$ cat src/rtl/lcd_pkg.sv
// Timing defaults, coordinate widths and sequencer states shared by the LCD
// raster generator and the text renderer that consumes its coordinates.
package lcd_pkg;

   localparam int H_SYNC_DEF    = 1;
   localparam int H_BACK_DEF    = 45;
   localparam int H_ACTIVE_DEF  = 800;
   localparam int H_FRONT_DEF   = 210;
   localparam int H_TOTAL_DEF   = H_SYNC_DEF + H_BACK_DEF + H_ACTIVE_DEF + H_FRONT_DEF;

   localparam int V_SYNC_DEF    = 1;
   localparam int V_BACK_DEF    = 22;
   localparam int V_ACTIVE_DEF  = 480;
   localparam int V_FRONT_DEF   = 22;
   localparam int V_TOTAL_DEF   = V_SYNC_DEF + V_BACK_DEF + V_ACTIVE_DEF + V_FRONT_DEF;

   localparam int GREST_CYC_DEF = 16;

   localparam int X_W           = 11;
   localparam int Y_W           = 10;
   localparam int FRAME_CNT_W   = 8;

   typedef enum logic [1:0] {
      ST_RESET     = 2'd0,
      ST_PANEL_RST = 2'd1,
      ST_RUN       = 2'd2
   } lcd_state_e;

   // Width able to hold the value n itself, so "one past the end" bounds fit.
   function automatic int cnt_width(input int n);
      return $clog2(n + 1);
   endfunction

endpackage

$ cat src/rtl/mod_counter.sv
// Modulo-N up counter with enable. nxt_o is the value the counter takes on the
// coming edge; wrap_o flags an enabled step from N-1 back to 0.
module mod_counter #(
   parameter int N = 8,
   parameter int W = $clog2(N + 1)
) (
   input  logic         clk_i,
   input  logic         rst_i,
   input  logic         en_i,
   output logic [W-1:0] nxt_o,
   output logic         wrap_o
);

   localparam logic [W-1:0] LAST = W'(N - 1);

   logic [W-1:0] cnt_q;
   logic [W-1:0] cnt_d;
   logic         at_last;

   always_comb begin
      at_last = (cnt_q == LAST);
      cnt_d   = cnt_q;
      if (en_i) begin
         cnt_d = at_last ? '0 : cnt_q + W'(1);
      end
   end

   assign nxt_o  = cnt_d;
   assign wrap_o = en_i & at_last;

   always_ff @(posedge clk_i or posedge rst_i) begin
      if (rst_i) begin
         cnt_q <= '0;
      end else begin
         cnt_q <= cnt_d;
      end
   end

endmodule

$ cat src/rtl/lcd_timing_gen.sv
// Panel raster timing: pixel-clock divider, GREST power-up hold, H/V counters
// and registered sync / DEN / coordinate decode for the LCD panel.
module lcd_timing_gen
   import lcd_pkg::*;
#(
   parameter int H_SYNC    = H_SYNC_DEF,
   parameter int H_BACK    = H_BACK_DEF,
   parameter int H_ACTIVE  = H_ACTIVE_DEF,
   parameter int H_FRONT   = H_FRONT_DEF,
   parameter int V_SYNC    = V_SYNC_DEF,
   parameter int V_BACK    = V_BACK_DEF,
   parameter int V_ACTIVE  = V_ACTIVE_DEF,
   parameter int V_FRONT   = V_FRONT_DEF,
   parameter int GREST_CYC = GREST_CYC_DEF
) (
   input  logic                   CLK,
   input  logic                   RST,
   output logic                   NCLK,
   output logic                   GREST,
   output logic                   HD,
   output logic                   VD,
   output logic                   DEN,
   output logic [X_W-1:0]         X,
   output logic [Y_W-1:0]         Y,
   output logic                   LINE_START,
   output logic                   FRAME_START,
   output logic [FRAME_CNT_W-1:0] FRAME_CNT,
   output lcd_state_e             dbg_state_o
);

   localparam int H_TOTAL = H_SYNC + H_BACK + H_ACTIVE + H_FRONT;
   localparam int V_TOTAL = V_SYNC + V_BACK + V_ACTIVE + V_FRONT;
   localparam int HW      = cnt_width(H_TOTAL);
   localparam int VW      = cnt_width(V_TOTAL);
   localparam int GW      = cnt_width(GREST_CYC);

   localparam logic [HW-1:0] H_SYNC_END = HW'(H_SYNC);
   localparam logic [HW-1:0] H_VIS_BEG  = HW'(H_SYNC + H_BACK);
   localparam logic [HW-1:0] H_VIS_END  = HW'(H_SYNC + H_BACK + H_ACTIVE);
   localparam logic [VW-1:0] V_SYNC_END = VW'(V_SYNC);
   localparam logic [VW-1:0] V_VIS_BEG  = VW'(V_SYNC + V_BACK);
   localparam logic [VW-1:0] V_VIS_END  = VW'(V_SYNC + V_BACK + V_ACTIVE);
   localparam logic [GW-1:0] G_LAST     = GW'(GREST_CYC - 1);

   lcd_state_e             state_q;
   logic                   phase_q;
   logic                   grest_q;
   logic [GW-1:0]          g_cnt_q;
   logic                   hd_q;
   logic                   vd_q;
   logic                   den_q;
   logic [X_W-1:0]         x_q;
   logic [Y_W-1:0]         y_q;
   logic                   ls_q;
   logic                   fs_q;
   logic [FRAME_CNT_W-1:0] fcnt_q;

   logic                   tick;
   logic [HW-1:0]          h_nxt;
   logic [VW-1:0]          v_nxt;
   logic                   h_wrap;
   logic                   v_wrap;

   logic                   hd_d;
   logic                   vd_d;
   logic                   h_vis;
   logic                   v_vis;
   logic                   den_d;
   logic [X_W-1:0]         x_d;
   logic [Y_W-1:0]         y_d;

   // A pixel tick is the CLK edge that drops NCLK, so everything the panel
   // samples settles a full CLK before the next NCLK rising edge.
   assign tick = (state_q == ST_RUN) && phase_q;

   mod_counter #(.N(H_TOTAL), .W(HW)) u_h_cnt (
      .clk_i  (CLK),
      .rst_i  (RST),
      .en_i   (tick),
      .nxt_o  (h_nxt),
      .wrap_o (h_wrap)
   );

   mod_counter #(.N(V_TOTAL), .W(VW)) u_v_cnt (
      .clk_i  (CLK),
      .rst_i  (RST),
      .en_i   (h_wrap),
      .nxt_o  (v_nxt),
      .wrap_o (v_wrap)
   );

   // Decode from the counts being loaded this edge so outputs move with them.
   always_comb begin
      hd_d  = (h_nxt >= H_SYNC_END);
      vd_d  = (v_nxt >= V_SYNC_END);
      h_vis = (h_nxt >= H_VIS_BEG) && (h_nxt < H_VIS_END);
      v_vis = (v_nxt >= V_VIS_BEG) && (v_nxt < V_VIS_END);
      den_d = h_vis && v_vis;
      x_d   = den_d ? X_W'(h_nxt - H_VIS_BEG) : '0;
      y_d   = v_vis ? Y_W'(v_nxt - V_VIS_BEG) : '0;
   end

   always_ff @(posedge CLK or posedge RST) begin
      if (RST) begin
         state_q <= ST_RESET;
         phase_q <= 1'b0;
         grest_q <= 1'b0;
         g_cnt_q <= '0;
         hd_q    <= 1'b1;
         vd_q    <= 1'b1;
         den_q   <= 1'b0;
         x_q     <= '0;
         y_q     <= '0;
         ls_q    <= 1'b0;
         fs_q    <= 1'b0;
         fcnt_q  <= '0;
      end else begin
         ls_q <= 1'b0;
         fs_q <= 1'b0;
         case (state_q)
            ST_RESET, ST_PANEL_RST: begin
               if (g_cnt_q == G_LAST) begin
                  state_q <= ST_RUN;
                  grest_q <= 1'b1;
               end else begin
                  state_q <= ST_PANEL_RST;
                  g_cnt_q <= g_cnt_q + GW'(1);
               end
            end
            ST_RUN: begin
               phase_q <= ~phase_q;
            end
            default: begin
               state_q <= ST_RESET;
            end
         endcase
         if (tick) begin
            hd_q  <= hd_d;
            vd_q  <= vd_d;
            den_q <= den_d;
            x_q   <= x_d;
            y_q   <= y_d;
            ls_q  <= h_wrap;
            fs_q  <= v_wrap;
            if (v_wrap) begin
               fcnt_q <= fcnt_q + FRAME_CNT_W'(1);
            end
         end
      end
   end

   assign NCLK        = phase_q;
   assign GREST       = grest_q;
   assign HD          = hd_q;
   assign VD          = vd_q;
   assign DEN         = den_q;
   assign X           = x_q;
   assign Y           = y_q;
   assign LINE_START  = ls_q;
   assign FRAME_START = fs_q;
   assign FRAME_CNT   = fcnt_q;
   assign dbg_state_o = state_q;

endmodule

$ cat config.mk
export PLATFORM = asap7
export DESIGN_NAME = lcd_timing_gen
export DESIGN_NICKNAME = d
export VERILOG_FILES = /design/src/rtl/lcd_pkg.sv /design/src/rtl/mod_counter.sv /design/src/rtl/lcd_timing_gen.sv
export SDC_FILE = /design/constraint.sdc
export NUM_CORES = 1
export LEC_CHECK = 0
export BUFFER_PORTS_ARGS = -buffer_cell BUFx2_ASAP7_75t_R
export CAP_MARGIN = 20
export CORE_MARGIN = 3
export CORE_UTILIZATION = 54
export CORNER = TC
export DETAILED_ROUTE_END_ITERATION = 10
export PLACE_DENSITY_LB_ADDON = 0.12
export RECOVER_POWER = 50
export SLEW_MARGIN = 0
export SYNTH_ARGS = -nofsm -noshare
export SYNTH_HDL_FRONTEND = slang
export SYNTH_HIERARCHICAL = 1
export SYNTH_MINIMUM_KEEP_SIZE = 0
export SYNTH_SLANG_ARGS = --single-unit
$ cat constraint.sdc
# times in ps, capacitances in fF
create_clock -name CLK -period 690 [get_ports CLK]
set_clock_uncertainty 15 [all_clocks]
set_input_delay 138 -clock CLK [delete_from_list [all_inputs] [get_ports CLK]]
set_output_delay 138 -clock CLK [all_outputs]
set_load 2 [all_outputs]
==> metrics.txt, run 1 <==
share of layout cells above drive strength 1=0.292; Final WS setup=slightly above 60 ps; P_leak=42.9 nW; vias per cell=around 6.3; Slew Viols, Final=0; Max Root-Sink Buffers=2; die area=233 sq um; post-synthesis xor/xnor area fraction=0.115; Core ar.=82.3 sq um; die height=15.3 um; Mean Syn Cell Area=0.155 sq um; post-synthesis simple-gate area fraction=0.172; GR peak layer=M2; Synth cell types=33; Setup CP Type=flop to flop; # Max-Cap Violations=0; Synth Warn #=34; CTS root buf=BUFx2; Die Wd=15.3 um; fraction of registers with async set/reset=1.00; M2 GRT Util=0.102; clock-pin slew on the worst setup and hold paths=32 ps; sequential fraction of the synthesis area=0.507; Syn Std Cell Area=46.4 sq um; RSZ-0062 raised after global routing=no; largest net degree at the start of global routing=27; Worst-Margin Slew=150 ps; fillcell total=447; Max-slew headroom=0.533; CP Capture Type=flop; io pins=40; CTS Buf Count=9; Initial Util=0.563; post-CTS setup buffer count=0; CTS H-tree lvls=3; # diodes=0; row count=33; area of the multi-input gates=19.2 sq um; Compound-Gate Fraction of Synth Area=0.128; first-pass GRT wire length=1370 um; Place WS=74.5 ps; # resized after CTS=0; fin nets=404; I/O Buffers=37; period utilisation layout=0.910; initial DRC count=157; Adder-Cell Fraction of Synth Area=0; final hold vios=0; M4 Use GR=0.0230; Storage cell area=roughly 24 sq um; HPWL reported at the end of detailed placement=approximately 660 um; Clk pwr share=0.512; synthesis-to-finish area growth=17.6%; outcome=finished, final reports clean; Clock Sink Count=62; CTS tree=done; ys flop type=DFFASRHQNx1; final WL=848 um; M3 GRT Util=0.0863; Hold Crit Class=flop to flop; FMAX=between 1500 and 2000 MHz; setup_tns=0 ps; startpoint types=flop; overall routing resource usage=0.0458; Post-CTS Hold Buffers=0; RePlAce Congestion=0.559; DRC viols=0; Via Count=2978; vias in the first global route=2737; main combinational cell family by area after synthesis=simple AND/OR/NAND/NOR gates; cells after synthesis=300; CP Max Fanout=13; internal power=approximately 0.000094 W; latest clock arrival within the worst-skew pair=61 ps; Pwr Density=2500 mW/mm^2; Remaining Overflow, GRT=0; Worst EP arrival=653 ps; Psw=0.0000419 W; drt pass-1 iters=4; switching share of total power=0.307; Critical Path RT=715 ps; fraction of power consumed by sequential logic=0.451; Final setup viols=0; post-route antenna net violation count=0; most frequent cells in the layout=DFFASRHQNx1 (62), TIEHIx1 (62), INVx1 (60); minimum clock period=approximately 630 ps; Comb power frac=0.037; Seq cells post-synth=62; VDD IR max=approximately 0.00094 V; drt wl/cell=1.79 um
[worst max-delay path, stage by stage (launching register included)]
cell and delay [ps]:
DFFASRHQNx1 81, OR3x1 63, INVx1 24, AND4x1 45
NAND2x1 17, INVx1 20, INVx1 24, OR4x1 54
OR2x2 31, XOR2x2 43, OR4x1 27, AOI21x1 10
OR4x1 48, OR3x1 71, OAI22x1 30
[cells in the mapped netlist, drive strengths merged (6+ instances only)]
cell type   n  area share
OA21        8       0.018
AO22        6       0.017
NAND2       8       0.015
XOR2       12       0.042
OR2         7       0.013
AO21        6       0.011
AND4        8       0.018
OAI21       8       0.020
AND3        8       0.015
INV        61       0.058
OR3        14       0.026
DFFASRHQN  62        0.51
BUF         8       0.016
OR4        16       0.036
AND2        9       0.017
XNOR2      21       0.074
NOR2       10       0.020
OAI22      10       0.031
[power by group through the flow]
| stage | Combinational, W | Clock, W | Sequential (W) |
|---|---|---|---|
| 2_1_floorplan | 0.00000442 | 0 | 0.0000638 |
| 3_3_place_gp | 0.00000494 | 0 | 0.0000638 |
| 3_5_place_dp | 0.00000496 | 0 | 0.0000638 |
| 4_1_cts | 0.00000497 | 0.0000707 | 0.0000615 |
| 5_1_grt | 0.00000563 | 0.0000745 | 0.0000614 |
| 6_report | 0.00000501 | 0.0000698 | 0.0000615 |
[registers in the layout, indices dropped and copies added, names as in the netlist]
signal / flops
u_h_cnt/cnt_q: 11
X: 10
u_v_cnt/cnt_q: 10
Y: 9
FRAME_CNT: 8
g_cnt_q: 5
dbg_state_o: 2
DEN: 1
FRAME_START: 1
GREST: 1
HD: 1
LINE_START: 1
NCLK: 1
VD: 1
[area by class of cell]
class	count	share of cell area
Sequential cell	62	0.431
Multi-Input combinational cell	165	0.353
Timing Repair Buffer	39	0.0522
Tie cell	64	0.0514
Inverter	61	0.0495
Tap cell	66	0.0353
Clock buffer	14	0.0249
Clock inverter	2	0.00294
[final timing paths]
check	cells after the start	start	slack (ps)	endpoint
hold reg to reg	1	X[6]	40	X[6]
setup / recovery	14	dbg_state_o[1]	62	X[8]
hold / removal	1	X[6]	40	X[6]
max in group asynchronous	3	RST	412	HD
setup reg to reg	14	dbg_state_o[1]	62	X[8]
min in group asynchronous	2	RST	78	u_v_cnt/cnt_q[1]
[layer usage]
metal  routed length (um)  up-vias  part of all wire
M7                      0        -                 0
M6                      0        0                 0
M5                     21        0             0.025
M4                    104       32              0.12
M3                    408      165              0.48
M2                    314     1659              0.37
M1                      -     1122                 -
[metrics by stage]
| step | util | instances | power, W | instance area, sq um | hold WS (ps) |
|---|---|---|---|---|---|
| 2_1_floorplan | - | 360 | 0.0000682 | 49.0 | 40.0 |
| 3_3_place_gp | 0.645 | 457 | 0.0000687 | 53.0 | 41.7 |
| 3_5_place_dp | 0.645 | 457 | 0.0000687 | 53.0 | 42.1 |
| 4_1_cts | 0.663 | 473 | 0.000137 | 54.5 | 40.7 |
| 5_1_grt | 0.662 | 473 | 0.000142 | 54.5 | 42.0 |
| 6_report | 0.662 | 473 | 0.000136 | 54.5 | 40.3 |
[cells by family (layout without fill, tap and decap cells)]
kind of cell,after synthesis,count (layout)
AND/OR/NAND/NOR,84,84
flip-flops,62,62
other,4,64
AO/OA/AOI/OAI,48,48
buffers and inverters,69,116
XOR/XNOR,33,33
Power figures use the tool's default switching activity.
==> run 2: changes to the inputs <==
--- a/config.mk
+++ b/config.mk
@@ -11,6 +11,7 @@
 export CORE_UTILIZATION = 54
 export CORNER = TC
 export DETAILED_ROUTE_END_ITERATION = 10
+export MAX_ROUTING_LAYER = M5
 export PLACE_DENSITY_LB_ADDON = 0.12
 export RECOVER_POWER = 50
 export SLEW_MARGIN = 0
==> metrics.txt, run 2 (synthesized netlist as in run 1, its figures left out) <==
first-pass GRT wire length=1390 um (+1.3%); overall routing resource usage=0.0609 (+0.0151); CP Max Fanout=13 (unchanged); HPWL reported at the end of detailed placement=669 um (+0.83%); period utilisation layout=0.910 (about the same); Initial Util=0.563 (unchanged); M4 wire len=103 um (-0.96%); # Max-Cap Violations=0 (unchanged); vias in the first global route=2731 (-0.22%); Pwr Total=0.000139 W (+1.7%); M3 wire length=420 um (+2.9%); max FFs per register=11 (unchanged); CTS tree=done; row count=33 (unchanged); most frequent cells in the layout=DFFASRHQNx1 (62), TIEHIx1 (62), INVx1 (60); Remaining Overflow, GRT=0 (unchanged); final hold vios=0 (unchanged); fin nets=404 (unchanged); # diodes=0 (unchanged); drt wl/cell=1.83 um (+2.0%); Post-CTS Hold Buffers=0 (unchanged); Final setup viols=0 (unchanged); synthesis-to-finish area growth=17.7%; initial DRC count=99 (-37%); CP Capture Type=flop; Die Wd=15.3 um (unchanged); M2 wire length=325 um (+3.5%); post-CTS setup buffer count=0 (unchanged); Hold Crit Class=flop to flop; Worst EP arrival=654 ps (about the same); placed cells=457 (unchanged); minimum clock period=628 ps (-0.131 ps); Pwr Density=2540 mW/mm^2 (+1.6%); RePlAce Congestion=0.606 (+8.4%); clock-pin slew on the worst setup and hold paths=32 ps (about the same); Hold WS=40.1 ps (-0.196 ps); CTS root buf=BUFx2; P_leak=43.0 nW (+0.24%); startpoint types=flop; outcome=finished, final reports clean; post-route antenna net violation count=0 (unchanged); Worst-Margin Slew=149 ps (-0.358 ps); Setup CP Type=flop to flop; die area=233 sq um (unchanged); latest clock arrival within the worst-skew pair=62 ps (about the same); RSZ-0062 raised after global routing=no; largest net degree at the start of global routing=27 (unchanged); Max-slew headroom=0.534 (+0.00112); Max Root-Sink Buffers=2 (unchanged); Via Count=2987 (+0.30%); final WL=865 um (+2.0%); CTS Buf Count=9 (unchanged); CTS H-tree lvls=3 (unchanged); I/O Buffers=37 (unchanged); drt pass-1 iters=4 (unchanged); # resized after CTS=0 (unchanged); most flop-heavy register=u_h_cnt/cnt_q; Worst R2R Setup Slack=62 ps (about the same); share of layout cells above drive strength 1=0.292 (unchanged); Core ar.=82.3 sq um (unchanged); DRC viols=0 (unchanged); setup_tns=0 ps (unchanged); Critical Path RT=716 ps (about the same); vias per cell=6.32 (+0.30%); fillcell total=455 (+1.8%); die height=15.3 um (unchanged); Cell Count, Final, Fillers Out=473 (unchanged); FMAX=1590 MHz (about the same); Slew Viols, Final=0 (unchanged); Clock Sink Count=62 (unchanged); io pins=40 (unchanged); VDD IR max=0.000757 V (-19%)
run 2: cell count changes in the layout (fill, tap and decap cells not counted):
cell | previous run | this run
BUFx8 | 2 | 4
BUFx2 | 50 | 49
BUFx10 | 1 | 0
run 2: layout make-up:
| cell class | instances | area [sq um] | share of cell area |
|---|---|---|---|
| flip-flops and latches | 62 | 23.5 | 0.431 |
| multi-input cells | 165 | 19.2 | 0.352 |
| repair buffers | 39 | 2.84 | 0.0521 |
| tie cells | 64 | 2.80 | 0.0513 |
| inverters | 61 | 2.70 | 0.0494 |
| well taps | 66 | 1.92 | 0.0353 |
| clock buffers | 14 | 1.43 | 0.0262 |
| clock inverters | 2 | 0.160 | 0.00294 |
run 2: power breakdown:
group	internal, W	switching [W]	leakage, nW
registers	0.0000615	0	9.31
clock network	0.0000349	0.0000373	1.82
logic	0.000000199	0.00000480	31.8
run 2: path summary, 6_finish.rpt:
check	cells past startpoint	endpoint	from
worst max-delay path	14	X[2]	dbg_state_o[1]
worst min-delay path	1	X[6]	X[6]
worst max register to register	14	X[2]	dbg_state_o[1]
worst min register to register	1	X[6]	X[6]
max in group asynchronous	3	HD	RST
min in group asynchronous	2	u_v_cnt/cnt_q[1]	RST
run 2: per-stage QoR:
step	setup slack (ps)	cell area [sq um]	utilization
finish	62.1	54.6	0.663
global route	35.7	54.6	0.663
CTS	65.0	54.6	0.664
detailed placement	73.7	53.0	0.645
global placement	83.5	53.0	0.645
floorplan	76.7	49.0	-
run 2: layer usage:
metal | global-route usage | vias up | part of all wire
M7 | - | - | 0
M6 | - | 0 | 0
M5 | 0.00952 | 0 | 0.017
M4 | 0.0269 | 32 | 0.12
M3 | 0.0886 | 165 | 0.49
M2 | 0.103 | 1670 | 0.38
M1 | - | 1120 | -
run 2: worst max-delay path: stages (launching register included):
cell	delay [ps]
DFFASRHQNx1	80
OR3x1	64
INVx1	24
AND4x1	44
NAND2x1	16
INVx1	21
INVx1	25
OR4x1	55
OR2x2	31
XOR2x2	43
OR4x1	27
AOI21x1	11
OR4x1	48
OR3x1	72
OAI22x1	27
==> run 3: changes to the inputs <==
--- a/config.mk
+++ b/config.mk
@@ -7,6 +7,7 @@
 export LEC_CHECK = 0
 export BUFFER_PORTS_ARGS = -buffer_cell BUFx2_ASAP7_75t_R
 export CAP_MARGIN = 20
+export CORE_ASPECT_RATIO = 1.5
 export CORE_MARGIN = 3
 export CORE_UTILIZATION = 54
 export CORNER = TC
==> metrics.txt, run 3 (synthesized netlist as in run 1, its figures left out) <==
final WL=880 um (+1.7%); Final WS setup=69.0 ps (+6.91 ps); RSZ-0062 raised after global routing=no; Place WS=75.9 ps (+2.20 ps); most flop-heavy register=u_h_cnt/cnt_q; Worst EP arrival=646 ps (-8 ps); latest clock arrival within the worst-skew pair=62 ps (about the same); R2R Path End=X[8]; HPWL reported at the end of detailed placement=693 um (+3.6%); row count=41 (+24%); CTS Buf Count=9 (unchanged); initial DRC count=125 (+26%); max FFs per register=11 (unchanged); # diodes=0 (unchanged); Remaining Overflow, GRT=0 (unchanged); post-CTS setup buffer count=0 (unchanged); fin nets=404 (unchanged); I/O Buffers=37 (unchanged); Max Root-Sink Buffers=2 (unchanged); Via Count=2948 (-1.3%); largest net degree at the start of global routing=26 (-3.7%); FMAX=1610 MHz (+1.1%); VDD IR max=0.000950 V (+26%); Post-CTS Hold Buffers=0 (unchanged); CTS root buf=BUFx4; Hold Startpoint=X[9]; Critical Path RT=715 ps (about the same); synthesis-to-finish area growth=18.9%; Hold Path End=X[9]; period utilisation layout=0.900 (-0.0100); Core ar.=83.1 sq um (+0.99%); vias per cell=6.03 (-4.5%); Initial Util=0.558 (-0.00553); drt wl/cell=1.80 um (-1.6%); Clock Sink Count=62 (unchanged); Slew Viols, Final=0 (unchanged); post-route antenna net violation count=0 (unchanged); die height=17.3 um (+14%); # Max-Cap Violations=0 (unchanged); Max-slew headroom=0.528 (-0.00564); CP Max Fanout=13 (unchanged); startpoint types=flop; CTS tree=done; Worst-Margin Slew=151 ps (+1.80 ps); Worst R2R Setup Slack=69 ps (+7 ps); minimum clock period=621 ps (-6.91 ps); Setup CP Type=flop to flop; fillcell total=463 (+1.8%); outcome=finished, final reports clean; Hold Crit Class=flop to flop; Die Wd=13.6 um (-11%); first-pass GRT wire length=1380 um (-0.72%); die area=235 sq um (+0.98%); final hold vios=0 (unchanged); setup_tns=0 ps (unchanged); io pins=40 (unchanged); Final setup viols=0 (unchanged); overall routing resource usage=0.0598 (-0.00111); Pwr Density=2600 mW/mm^2 (+2.2%); worst r2r src=dbg_state_o[1]; CP Capture Type=flop; P_leak=43.1 nW (+0.40%); DRC viols=0 (unchanged); drt pass-1 iters=4 (unchanged); Reg2Reg Depth=14 (unchanged); CTS H-tree lvls=3 (unchanged); share of layout cells above drive strength 1=0.292 (unchanged); vias in the first global route=2725 (-0.22%); clock-pin slew on the worst setup and hold paths=22 ps (-10 ps); most frequent cells in the layout=DFFASRHQNx1 (62), TIEHIx1 (62), INVx1 (60); RePlAce Congestion=0.600 (-0.99%); # resized after CTS=0 (unchanged); Hold Crit Depth=1 (unchanged)
==> run 3: metrics by stage <==
stage | power [W] | instance area, sq um | std cells | hold slack [ps] | util
5_1_grt | 0.000148 | 55.1 | 489 | 42.7 | 0.663
3_5_place_dp | 0.0000687 | 53.5 | 473 | 41.7 | 0.644
6_report | 0.000143 | 55.1 | 489 | 41.7 | 0.663
3_3_place_gp | 0.0000686 | 53.5 | 473 | 42.3 | 0.644
2_1_floorplan | 0.0000682 | 49.0 | 360 | 40.0 | -
4_1_cts | 0.000144 | 55.2 | 489 | 41.7 | 0.664
==> run 3: worst max path at each step <==
stage	cells past startpoint	from	slack, ps	end
after floorplan	16	dbg_state_o[1]	77	X[5]
after global placement	14	dbg_state_o[1]	85	X[8]
after detailed placement	14	dbg_state_o[1]	76	X[8]
after CTS	14	dbg_state_o[1]	70	X[8]
after global routing	14	dbg_state_o[1]	49	X[8]
final	14	dbg_state_o[1]	69	X[8]
==> run 3: layout make-up <==
| class | instances | area, sq um | area share |
|---|---|---|---|
| flip-flops and latches | 62 | 23.5 | 0.426 |
| multi-input cells | 165 | 19.2 | 0.349 |
| repair buffers | 39 | 2.84 | 0.0516 |
| tie cells | 64 | 2.80 | 0.0508 |
| inverters | 61 | 2.70 | 0.0489 |
| well taps | 82 | 2.39 | 0.0434 |
| clock buffers | 11 | 1.27 | 0.0230 |
| clock inverters | 5 | 0.394 | 0.00714 |
==> run 3: routing by layer <==
layer	vias to the layer above	track usage	routed length [um]
M1	1120	-	-
M2	1645	0.0859	295
M3	144	0.101	476
M4	39	0.0179	78
M5	0	0.0170	30
M6	0	-	0
M7	-	-	0
==> run 3: where the power goes <==
group | internal [W] | switching [W]
clock network | 0.0000361 | 0.0000405
registers | 0.0000618 | 0
logic | 0.000000199 | 0.00000473
==> run 3: critical path: stages (launching register included) <==
cell	delay, ps
DFFASRHQNx1	78
OR3x1	63
INVx1	25
AND4x1	44
NAND2x1	16
INVx1	20
INVx1	23
OR4x1	54
OR2x2	31
XOR2x2	42
OR4x1	25
AOI21x1	10
OR4x1	46
OR3x1	71
OAI22x1	30
